===== src/rtl/mux_arb_n.sv =====
// mux_arb_n: N-channel valid/ready arbiter mux with fixed-select or round-robin grant and a registered output stage.
// Optional packet locking on a per-channel last flag (il) when MUX_ARB_LOCK_EN is defined.
module mux_arb_n #(
    parameter int unsigned W  = 16,
    parameter int unsigned N  = 4,
    parameter int unsigned SW = 2
) (
    input  logic           clk,
    input  logic           rst_n,
    input  logic [N*W-1:0] i,
    input  logic [N-1:0]   iv,
    output logic [N-1:0]   ir,
    input  logic           mode,
    input  logic [SW-1:0]  s,
    output logic [W-1:0]   o,
    output logic           ov,
    input  logic           ordy,
`ifdef MUX_ARB_LOCK_EN
    input  logic [N-1:0]   il,
`endif
    output logic [SW-1:0]  og
);
    logic [SW-1:0] ptr;
    logic          ld;
    logic          gnt_v;
    logic [SW-1:0] gnt;
    logic          take;
    logic          unlock;
    logic [W-1:0]  gnt_data;
    logic [SW-1:0] ptr_nxt;
    int unsigned   idx;

`ifdef MUX_ARB_LOCK_EN
    logic          lock;
    logic [SW-1:0] lock_ch;
`endif

    // Grant selection: an open packet overrides mode; otherwise fixed select or round-robin from ptr.
    always_comb begin
        gnt_v = 1'b0;
        gnt   = '0;
        idx   = 0;
`ifdef MUX_ARB_LOCK_EN
        if (lock) begin
            gnt_v = iv[lock_ch];
            gnt   = lock_ch;
        end else
`endif
        if (!mode) begin
            if (32'(s) < N) begin
                gnt_v = iv[s];
                gnt   = s;
            end
        end else begin
            for (int unsigned k = 0; k < N; k++) begin
                idx = 32'(ptr) + k;
                if (idx >= N) idx = idx - N;
                if (!gnt_v && iv[idx]) begin
                    gnt_v = 1'b1;
                    gnt   = SW'(idx);
                end
            end
        end
    end

    always_comb begin
        ld       = !ov || ordy;
        take     = rst_n && ld && gnt_v;
        ir       = take ? (N'(1) << gnt) : '0;
        gnt_data = i[32'(gnt)*W +: W];
        ptr_nxt  = (32'(gnt) == N - 1) ? '0 : gnt + SW'(1);
`ifdef MUX_ARB_LOCK_EN
        unlock   = il[gnt];
`else
        unlock   = 1'b1;
`endif
    end

    // Output stage, round-robin pointer and packet lock state.
    always_ff @(posedge clk) begin
        if (!rst_n) begin
            o   <= '0;
            ov  <= 1'b0;
            og  <= '0;
            ptr <= '0;
`ifdef MUX_ARB_LOCK_EN
            lock    <= 1'b0;
            lock_ch <= '0;
`endif
        end else begin
            if (take) begin
                o  <= gnt_data;
                og <= gnt;
                ov <= 1'b1;
            end else if (ordy) begin
                ov <= 1'b0;
            end
            if (take && mode && unlock) ptr <= ptr_nxt;
`ifdef MUX_ARB_LOCK_EN
            if (take) begin
                lock    <= !il[gnt];
                lock_ch <= gnt;
            end
`endif
        end
    end

endmodule


===== config.mk =====
export PLATFORM = ihp-sg13g2
export DESIGN_NAME = mux_arb_n
export DESIGN_NICKNAME = d
export VERILOG_FILES = /design/src/rtl/mux_arb_n.sv
export SDC_FILE = /design/constraint.sdc
export NUM_CORES = 1
export LEC_CHECK = 0
export ABC_AREA = 1
export BUFFER_PORTS_ARGS = -buffer_cell sg13g2_buf_4
export CAP_MARGIN = 30
export CORE_UTILIZATION = 50
export CTS_BUF_LIST = sg13g2_buf_8
export CTS_CLUSTER_SIZE = 6
export DETAILED_ROUTE_END_ITERATION = 12
export PLACE_DENSITY = 0.88
export SETUP_SLACK_MARGIN = 0.5
export SYNTH_ARGS = -nofsm -noshare
export SYNTH_HDL_FRONTEND = slang
export SYNTH_SLANG_ARGS = --single-unit
export TNS_END_PERCENT = 50

===== constraint.sdc =====
create_clock -name clk -period 1.7 [get_ports clk]
set_clock_uncertainty 0.1 [all_clocks]
set_input_delay 0.34 -clock clk [delete_from_list [all_inputs] [get_ports clk]]
set_output_delay 0.34 -clock clk [all_outputs]
set_load 0.02 [all_outputs]

==> results of run 1 <==
-- metal layers --
| metal | part of all wire | wire [µm] | track usage |
|---|---|---|---|
| Metal2 | 0.49 | 6510 | 0.291 |
| Metal3 | 0.39 | 5120 | 0.154 |
| Metal4 | 0.12 | 1600 | 0.00593 |
| Metal5 | 0.0014 | 19 | 0 |
-- registers in the layout (all words and copies together) (netlist names) --
signal and cells:
ptr 2, o 16, og 2, ov 1
-- synth_stat cells, drive strengths merged --
cell / count / area share
dfrbpq: 21 / 0.31
buf: 15 / 0.046
inv: 30 / 0.049
xor2: 1 / 0.0043
o21ai: 2 / 0.0054
nand3: 57 / 0.15
and3: 1 / 0.0038
tiehi: 1 / 0.0022
nor3: 1 / 0.0027
nand2: 53 / 0.12
a21oi: 31 / 0.084
xnor2: 1 / 0.0043
nand2b: 2 / 0.0054
nor2: 33 / 0.075
nand3b: 2 / 0.0076
nor2b: 45 / 0.12
nand4: 2 / 0.0065
-- metrics by stage --
step / TNS [ns] / setup slack, ns / area (µm²) / cells
finish: -2.94 / -0.244 / 5920 / 471
global route: -4.64 / -0.342 / 5920 / 471
CTS: -0.253 / -0.0478 / 5580 / 461
detailed placement: -0.0940 / -0.0376 / 5220 / 438
global placement: 0 / 0.0282 / 5220 / 438
floorplan: 0 / 0.0960 / 3630 / 318
-- area by class of cell --
type / count / area [µm²] / area share
clock buffer: 5 / 118 / 0.0199
clock inverter: 3 / 16.3 / 0.00276
inverter: 30 / 172 / 0.0291
multi-input combinational: 231 / 2170 / 0.367
sequential: 21 / 1030 / 0.174
tie: 21 / 152 / 0.0258
timing repair buffer: 160 / 2250 / 0.381
-- what timing repair did --
| item | CTS | global route |
|---|---|---|
| pin swaps | 12 | 17 |
| endpoints found under the setup margin | 25 | 25 |
| gates resized for setup | 22 | 44 |
| endpoints found under the hold margin | 0 | 0 |
| setup buffers | 15 | 10 |
| hold buffers | 0 | 0 |
-- power by group --
part / total (mW) / internal (mW) / switching [mW]
combinational: 0.840 / 0.438 / 0.403
clock: 0.373 / 0.223 / 0.150
sequential: 0.758 / 0.735 / 0.0229
total: 1.97 / 1.39 / 0.576
-- logic make-up after synthesis --
group | synth area share
other | 0.00217
AO/OA/AOI/OAI | 0.0894
flip-flops | 0.307
XOR/XNOR | 0.00867
buffers and inverters | 0.0949
AND/OR/NAND/NOR | 0.498
-- worst min-delay path, stage by stage (launching register included) --
cell      delay, ns
dfrbpq_1       0.19
nand2_1        0.06
a21oi_1        0.06
-- final timing paths --
kind / start / endpoint / slack [ns] / cells past startpoint
setup / recovery: ptr[0] / o[13] / -0.24 / 19
hold / removal: og[0] / og[0] / 0.25 / 2
setup reg to reg: ptr[0] / o[13] / -0.24 / 19
hold reg to reg: og[0] / og[0] / 0.25 / 2
-- layout by cell type (no fill, tap or decap) --
master    Yosys  final
nor3_2        0      1
nor2_1       30     19
inv_1        29     30
buf_1         5     34
dfrbpq_1     21     19
a21oi_1      31     26
buf_4         2     97
o21ai_1       2      2
dfrbpq_2      0      2
nand4_1       2      2
inv_4         0      1
a21oi_2       0      5
nand3b_1      2      2
nand2_2       4     27
and3_1        1      1
nor2b_1      44     38
buf_8         1     28
nand2_1      49     26
inv_2         1      2
nor2_2        3     14
nand3_1      57     57
nor2b_2       1      7
buf_2         7      6
nand2b_1      2      2
xor2_1        1      1
xnor2_1       1      1
tiehi         1     21
==> impl_results.md, run 1 <==
- Vias in the first global route: 2534
- Final ANT Viol Nets: 0
- GR Overflow Total: 0
- CP arrival: 1.86 ns
- Slew HR: 0.921
- Library cells used by synthesis: 24
- Cell Pwr Density: 333 nW/µm²
- Worst setup path category: reg -> reg
- Clock Sinks: 21
- I/O Pins: 97
- Fin crit share: 1.14
- CP bufs+invs: 8
- Slew @ Worst Pin: 0.199 ns
- Core area: 6440 µm²
- Power consumption: 1.97 mW
- Worst setup SP type: register
- CTS tree: built
- Die Footprint: 13600 µm²
- Crit-path max FO: 5
- Worst skew pair latency: 0.15 ns
- Flops & latches, synth: 21
- Detailed Place HPWL: 8.60 mm
- Average vias per placed instance: 5.99
- RSZ-0062 raised after global routing: true
- Tightest Hold Check Type: reg -> reg
- Port Buffers: 96
- Starting DRT DRC Count: 278
- Post-Route WL: 13.2 mm
- Syn_area_per_cell: 11.2 µm²
- Delay-heaviest family, CP: simple AND/OR/NAND/NOR gates
- Post-layout util: 0.919
- Htree depth: 2
- Share of layout cells above drive strength 1: 0.403
- Tapcells: 0
- Final setup margin: -0.244 ns
- Final min period: 1.94 ns
- Worst hold slack: 0.248 ns
- Die Y: 117 µm
- Slew Limit Fails: 0
- Slowest-stage cell, CP: dfrbpq_2
- Fmax: 515 MHz
- Syn Std Cell Area: 3350 µm²
- Crit end category: register
- Status: complete, but fails checks
- First-pass GRT wire length: 16.8 mm
- FP Rows: 21
- Crit path largest cell delay: 0.23 ns
- Violated checks: negative setup slack
- Vias: 2821
- Worst-path cell chain: buf_8, nand2_2, nand2_2, nand2_2, buf_1, nand3_1, a21oi_1, nand2_1, nand2_2, buf_1, buf_1, buf_1, buf_2, buf_1, buf_1, nand3_1, nand3_1, nor2b_1, nor2b_1
- # setup viols final: 21
- Root Driver: buf_8
- Gate Count Post-Synth: 298
- Req. time, crit path: 1.61 ns
- First-pass DRT Iterations: 4
- Pleak: 107 nW
- Nets: 544
- Final hold violation count: 0
- Pins over their fanout limit: 0
- GRT Overall Usage: 0.108
- CTS buffer count: 5
- Die width: 117 µm
- Top cell by count, worst path: buf_1
- Filler cells: 170
- Post-synthesis sequential area ratio: 0.307
- Antenna violations before repair: 0
- Diode count: 0
- Initial core utilization: 0.520
- GPL Wtd Cong: 0.580
- Maxcap violations: 0
- Max rail drop VDD: 3.58 mV
- Area growth, synth to finish: 76.7%
- WL/cell: 28.1 µm
- Synth warn: 1
- Largest net degree at the start of global routing: 9
- Drc violations: 0
- Clock Pin Slew Worst Setup and Hold Paths: 0.03 ns
- Clock buffer depth: 2
No activity file was read; power rests on OpenSTA's default activity.
==> run 2, diff against run 1 <==
--- a/config.mk
+++ b/config.mk
@@ -15,3 +15,3 @@
 export PLACE_DENSITY = 0.88
-export SETUP_SLACK_MARGIN = 0.5
+export SETUP_SLACK_MARGIN = 0.02
 export SYNTH_ARGS = -nofsm -noshare
--- a/constraint.sdc
+++ b/constraint.sdc
@@ -4,2 +4,2 @@
 set_output_delay 0.34 -clock clk [all_outputs]
-set_load 0.02 [all_outputs]
+set_load 0.01 [all_outputs]
==> run 2 against run 1 <==
Net effect: the flow still finishes with violations (negative setup slack); maximum frequency rose by 3.5%; via count is 7.6% lower; design area down 3.3%; register-to-register slack better by 0.10 ns; non-clock buffer count fell by 1; hold slack worse by 0.024 ns; sequential cell count unchanged; critical path depth decreased by 8; clock-buffer cell count stayed put; sequential share of layout area increased by 0.60 points; critical endpoint is now ir[3]; largest power group is now registers.
==> impl_results.md, run 2 (synthesized netlist as in run 1, its figures left out) <==
- Status: complete, but fails checks
- Violated checks: negative setup slack
- Most common cell after layout, fill and taps aside: buf_4
- Core area: 6440 µm² (unchanged)
- GPL Wtd Cong: 0.576 (-0.64%)
- Post-layout util: 0.888 (-0.0304)
- GR Overflow Total: 0 (unchanged)
- Vias in the first global route: 2390 (-5.7%)
- Placed insts: 447 (+2.1%)
- Tapcells: 0 (unchanged)
- CTS tree: built
- Crit-path max FO: 7 (+2)
- Final setup margin: -0.177 ns (+0.0665 ns)
- Average vias per placed instance: 5.55 (-7.4%)
- Cell Pwr Density: 323 nW/µm² (-3.2%)
- First-pass DRT Iterations: 4 (unchanged)
- Die width: 117 µm (unchanged)
- Nets: 543 (-0.18%)
- Area growth, synth to finish: 70.9%
- Clock Sinks: 21 (unchanged)
- Fin crit share: 1.10 (-0.0391)
- Htree depth: 2 (unchanged)
- Worst setup SP type: register
- Final hold violation count: 0 (unchanged)
- Slew Limit Fails: 0 (unchanged)
- Worst skew pair latency: 0.15 ns (about the same)
- Clk pwr share: 0.199 (+0.010)
- # setup viols final: 21 (unchanged)
- Combinational Power Share: 0.391 (-0.035)
- Clock Pin Slew Worst Setup and Hold Paths: 0.03 ns (about the same)
- CP arrival: 1.44 ns (-0.42 ns)
- P_sw: 509 µW (-12%)
- Diode count: 0 (unchanged)
- Port Buffers: 96 (unchanged)
- WL/cell: 24.3 µm (-14%)
- Switching Fraction: 0.276 (-0.0163)
- Post-Route WL: 11.4 mm (-14%)
- Share of layout cells above drive strength 1: 0.385 (-0.0183)
- Vias: 2608 (-7.6%)
- Worst setup path category: reg -> out
- Maxcap violations: 0 (unchanged)
- Die Footprint: 13600 µm² (unchanged)
- Die Y: 117 µm (unchanged)
- Max rail drop VDD: 3.52 mV (-1.9%)
- Largest register FFs: 16 (unchanged)
- Initial core utilization: 0.520 (unchanged)
- Regs by FF count: o (16), og (2), ptr (2)
- FP Rows: 21 (unchanged)
- Crit end category: output port
- Commonest non-fill, non-tap cells in the layout: buf_4 (99), nand3_1 (57), nor2b_1 (41)
- Drc violations: 0 (unchanged)
- Clock buffer depth: 2 (unchanged)
- Sequential share of power: 0.410 (+0.026)
- First-pass GRT wire length: 16.0 mm (-4.9%)
- Power Internal: 1.34 mW (-4.2%)
- Largest net degree at the start of global routing: 9 (unchanged)
- Pins over their fanout limit: 0 (unchanged)
- Fmax: 533 MHz (+3.5%)
- Req. time, crit path: 1.26 ns (-0.35 ns)
- Antenna violations before repair: 0 (unchanged)
- Final Non-Filler Cells: 470 (-0.21%)
- GRT Overall Usage: 0.105 (-0.00269)
- Pleak: 109 nW (+2.0%)
- Slew HR: 0.922 (about the same)
- Slew @ Worst Pin: 0.197 ns (-0.00227 ns)
- Root Driver: buf_8
- Final min period: 1.88 ns (-0.0665 ns)
- Most flops, register: o
- Detailed Place HPWL: 8.30 mm (-3.5%)
- Final ANT Viol Nets: 0 (unchanged)
- RSZ-0062 raised after global routing: true
- Setup TNS: -1.82 ns (+1.12 ns)
- Tightest Hold Check Type: reg -> reg
- CTS buffer count: 5 (unchanged)
- I/O Pins: 97 (unchanged)
- Starting DRT DRC Count: 150 (-46%)
[run 2: what timing repair did]
action | CTS | global route
pin swaps | 6 | 19
gates cloned | 0 | 0
hold buffers | 0 | 0
setup endpoints to repair | 20 | 21
resized for setup | 26 | 43
setup buffers | 10 | 6
[run 2: power groups by stage]
stage | registers [mW] | logic [mW] | clock network [mW]
floorplan | 0.764 | 0.294 | 0
global placement | 0.759 | 0.564 | 0
detailed placement | 0.761 | 0.577 | 0
CTS | 0.756 | 0.626 | 0.370
global route | 0.761 | 0.779 | 0.397
finish | 0.758 | 0.721 | 0.367
[run 2: layout make-up]
| cell class | count | area (µm²) |
|---|---|---|
| clock inverter | 3 | 16.3 |
| timing repair buffer | 159 | 2080 |
| multi-input combinational | 231 | 2150 |
| sequential | 21 | 1030 |
| clock buffer | 5 | 118 |
| inverter | 30 | 172 |
| fill | 209 | 719 |
| tie | 21 | 152 |
[run 2: worst paths after layout]
| path | cells past startpoint | startpoint | slack, ns | end |
|---|---|---|---|---|
| setup reg to reg | 16 | ptr[0] | -0.14 | o[13] |
| setup / recovery | 11 | ptr[0] | -0.18 | ir[3] |
| hold / removal | 2 | og[0] | 0.22 | og[0] |
| hold reg to reg | 2 | og[0] | 0.22 | og[0] |
[run 2: layer usage]
layer / vias up / share of wire / global-route usage / wire [µm]
Metal3: 129 / 0.40 / 0.151 / 4580
Metal4: 0 / 0.086 / 0 / 979
Metal5: - / 0 / 0 / 0
Metal1: 1296 / - / - / -
Metal2: 1183 / 0.51 / 0.288 / 5850
[run 2: worst max-delay path, stage by stage (launching register included)]
cell and delay (ns):
dfrbpq_2 0.26, xnor2_1 0.21, nand2_2 0.13, nand2_1 0.07, nand2_1 0.08, nand3_1 0.06
nand2_1 0.08, nand2_2 0.07, buf_8 0.09, nand2_2 0.06, nor2_2 0.07, buf_4 0.11
[run 2: through the flow]
step / worst slack [ns] / area, µm² / power, mW / hold WS (ns)
2_1_floorplan: 0.0572 / 3490 / 1.06 / 0.209
3_3_place_gp: -0.0851 / 5140 / 1.32 / 0.207
3_5_place_dp: -0.0990 / 5140 / 1.34 / 0.213
4_1_cts: -0.0443 / 5490 / 1.75 / 0.222
5_1_grt: -0.283 / 5720 / 1.94 / 0.243
6_report: -0.177 / 5720 / 1.85 / 0.224
==> run 3, diff against run 2 <==
clock period = 1.9 ns   (was 1.7 ns; I/O delays follow)
==> run 3 against run 2 <==
Net effect: the flow now finishes without violations; clock-buffer cell count unchanged; critical endpoint unchanged; largest cell class unchanged; die area unchanged; critical path type unchanged; worst setup slack better by 0.19 ns.
==> impl_results.md, run 3 (synthesized netlist as in run 1, its figures left out) <==
- Average vias per placed instance: 5.55 (about the same)
- First-pass GRT wire length: 15.2 mm (-4.7%)
- Area growth, synth to finish: 60.7%
- Worst setup SP type: register
- Clock Sinks: 21 (unchanged)
- Nets: 518 (-4.6%)
- Crit Reg-Reg Endpoint: o[11]
- Metal3 WL: 4.11 mm (-10%)
- Commonest non-fill, non-tap cells in the layout: buf_4 (99), nand3_1 (57), nor2b_1 (44)
- Final ANT Viol Nets: 0 (unchanged)
- RSZ-0062 raised after global routing: true
- Root Driver: buf_8
- Antenna violations before repair: 0 (unchanged)
- CP arrival: 1.40 ns (-0.04 ns)
- CTS tree: built
- Starting DRT DRC Count: 223 (+49%)
- Detailed Place HPWL: 8.29 mm (-0.16%)
- Slowest-stage cell, CP: dfrbpq_2
- Crit path largest cell delay: 0.20 ns (-0.06 ns)
- Setup TNS: 0 ns (+1.82 ns)
- Clock buffer depth: 2 (unchanged)
- Worst skew pair latency: 0.14 ns (about the same)
- Worst setup path category: reg -> out
- Drc violations: 0 (unchanged)
- Pleak: 115 nW (+4.9%)
- Slew Limit Fails: 0 (unchanged)
- Hold path startpoint: og[0]
- R2R setup slack: 0.10 ns (+0.24 ns)
- Tapcells: 0 (unchanged)
- GR Overflow Total: 0 (unchanged)
- Regs by FF count: o (16), og (2), ptr (2)
- Tightest Hold Check Type: reg -> reg
- Slew HR: 0.918 (-0.00346)
- Hold Crit Depth: 2 (unchanged)
- Initial core utilization: 0.520 (unchanged)
- Vias in the first global route: 2258 (-5.5%)
- Crit end category: output port
- Crit-path max FO: 8 (+1)
- # setup viols final: 0 (-100%)
- Maxcap violations: 0 (unchanged)
- Metal4 wire len: 749 µm (-23%)
- Final hold violation count: 0 (unchanged)
- Die Footprint: 13600 µm² (unchanged)
- GRT Overall Usage: 0.100 (-0.00515)
- Core area: 6440 µm² (unchanged)
- I/O Pins: 97 (unchanged)
- Htree depth: 2 (unchanged)
- Clock Pin Slew Worst Setup and Hold Paths: 0.03 ns (about the same)
- Die Y: 117 µm (unchanged)
- Vias: 2469 (-5.3%)
- First-pass DRT Iterations: 4 (unchanged)
- Pins over their fanout limit: 0 (unchanged)
- Die width: 117 µm (unchanged)
- Post-route cell area: 5380 µm² (-6.0%)
- Largest net degree at the start of global routing: 9 (unchanged)
- Port Buffers: 96 (unchanged)
- Most flops, register: o
- CTS buffer count: 5 (unchanged)
- Fmax: 531 MHz
- Hold EP: og[0]
- Fin crit share: 0.991
- Post-Route WL: 10.8 mm (-5.2%)
- Status: finished, final reports clean
- Most common cell after layout, fill and taps aside: buf_4
- FP Rows: 21 (unchanged)
- Final min period: 1.88 ns
- Cell Pwr Density: 293 nW/µm² (-9.1%)
- Req. time, crit path: 1.42 ns (+0.16 ns)
- Worst R2R Start: ptr[0]
- WL/cell: 24.3 µm (+0.12%)
- Share of layout cells above drive strength 1: 0.337 (-0.0480)
- Metal2 wire length: 5.93 mm (+1.3%)
- Largest register FFs: 16 (unchanged)
- Max rail drop VDD: 2.55 mV (-27%)
- Worst-path cell chain: buf_8, buf_1, xor2_1, nand2_1, nand2_1, nand2_2, nand3_1, nand2_1, nand2_2, buf_8, nand2_2, nor2_2, buf_4
- GPL Wtd Cong: 0.564 (-2.1%)
- Slew @ Worst Pin: 0.205 ns (+0.00869 ns)
- Placed inst area: 4990 µm² (-3.0%)
- Diode count: 0 (unchanged)
- Reg2Reg Depth: 15 (-1)
[run 3: cell types whose count changed in the layout (fill, tap and decap cells not counted), moves of 3 or more]
cell | before | now
buf_8 | 16 | 12
nor2b_1 | 41 | 44
buf_2 | 13 | 9
buf_1 | 36 | 19
nand2_1 | 29 | 42
nand2_2 | 24 | 11
nor2b_2 | 4 | 1
[run 3: area by class of cell]
class,instances,area [µm²]
Multi-Input combinational cell,231,2070
Timing Repair Buffer,134,1820
Inverter,30,167
Clock inverter,3,16.3
Clock buffer,5,118
Fill cell,284,1060
Sequential cell,21,1030
Tie cell,21,152
[run 3: report_power, final]
part | switching, mW | internal [mW] | total (mW)
Sequential | 0.0168 | 0.657 | 0.674
Combinational | 0.282 | 0.293 | 0.576
Clock | 0.128 | 0.199 | 0.327
Total | 0.428 | 1.15 | 1.58
[run 3: what timing repair did]
action,in CTS,in global routing
gates resized for setup,6,30
setup buffers,0,11
cloned,0,0
hold buffers,0,0
endpoints found under the setup margin,7,20
pin swaps,0,8
[run 3: worst max-delay path by stage]
stage	end	startpoint	cells after the start	slack, ns
finish	ir[3]	ptr[0]	13	0.02
global route	ir[3]	ptr[0]	13	-0.08
CTS	ir[3]	ptr[0]	14	0.03
detailed placement	o[8]	iv[1]	15	-0.1
global placement	o[14]	iv[3]	15	-0.01
floorplan	ir[2]	iv[0]	9	0.18
[run 3: worst max-delay path: cells and delay by family (launching register included)]
family / cells / cell delay, ns
simple gates: 8 / 0.57
buf+inv: 4 / 0.37
flops: 1 / 0.20
xor+xnor: 1 / 0.10
[run 3: layer usage]
layer,vias up,share of wire,track usage
Metal4,2,0.069,0
Metal2,1103,0.55,0.287
Metal3,121,0.38,0.134
Metal1,1243,-,-
Metal5,-,0.0029,0
[run 3: metrics by stage]
step | hold slack (ns) | total power, mW | instances | setup WS [ns] | utilization
CTS | 0.218 | 1.51 | 435 | 0.0271 | 0.798
detailed placement | 0.210 | 1.18 | 427 | -0.0955 | 0.775
global placement | 0.203 | 1.16 | 427 | -0.0106 | 0.775
finish | 0.219 | 1.58 | 445 | 0.0171 | 0.835
global route | 0.233 | 1.65 | 445 | -0.0777 | 0.835
floorplan | 0.209 | 0.947 | 318 | 0.177 | -
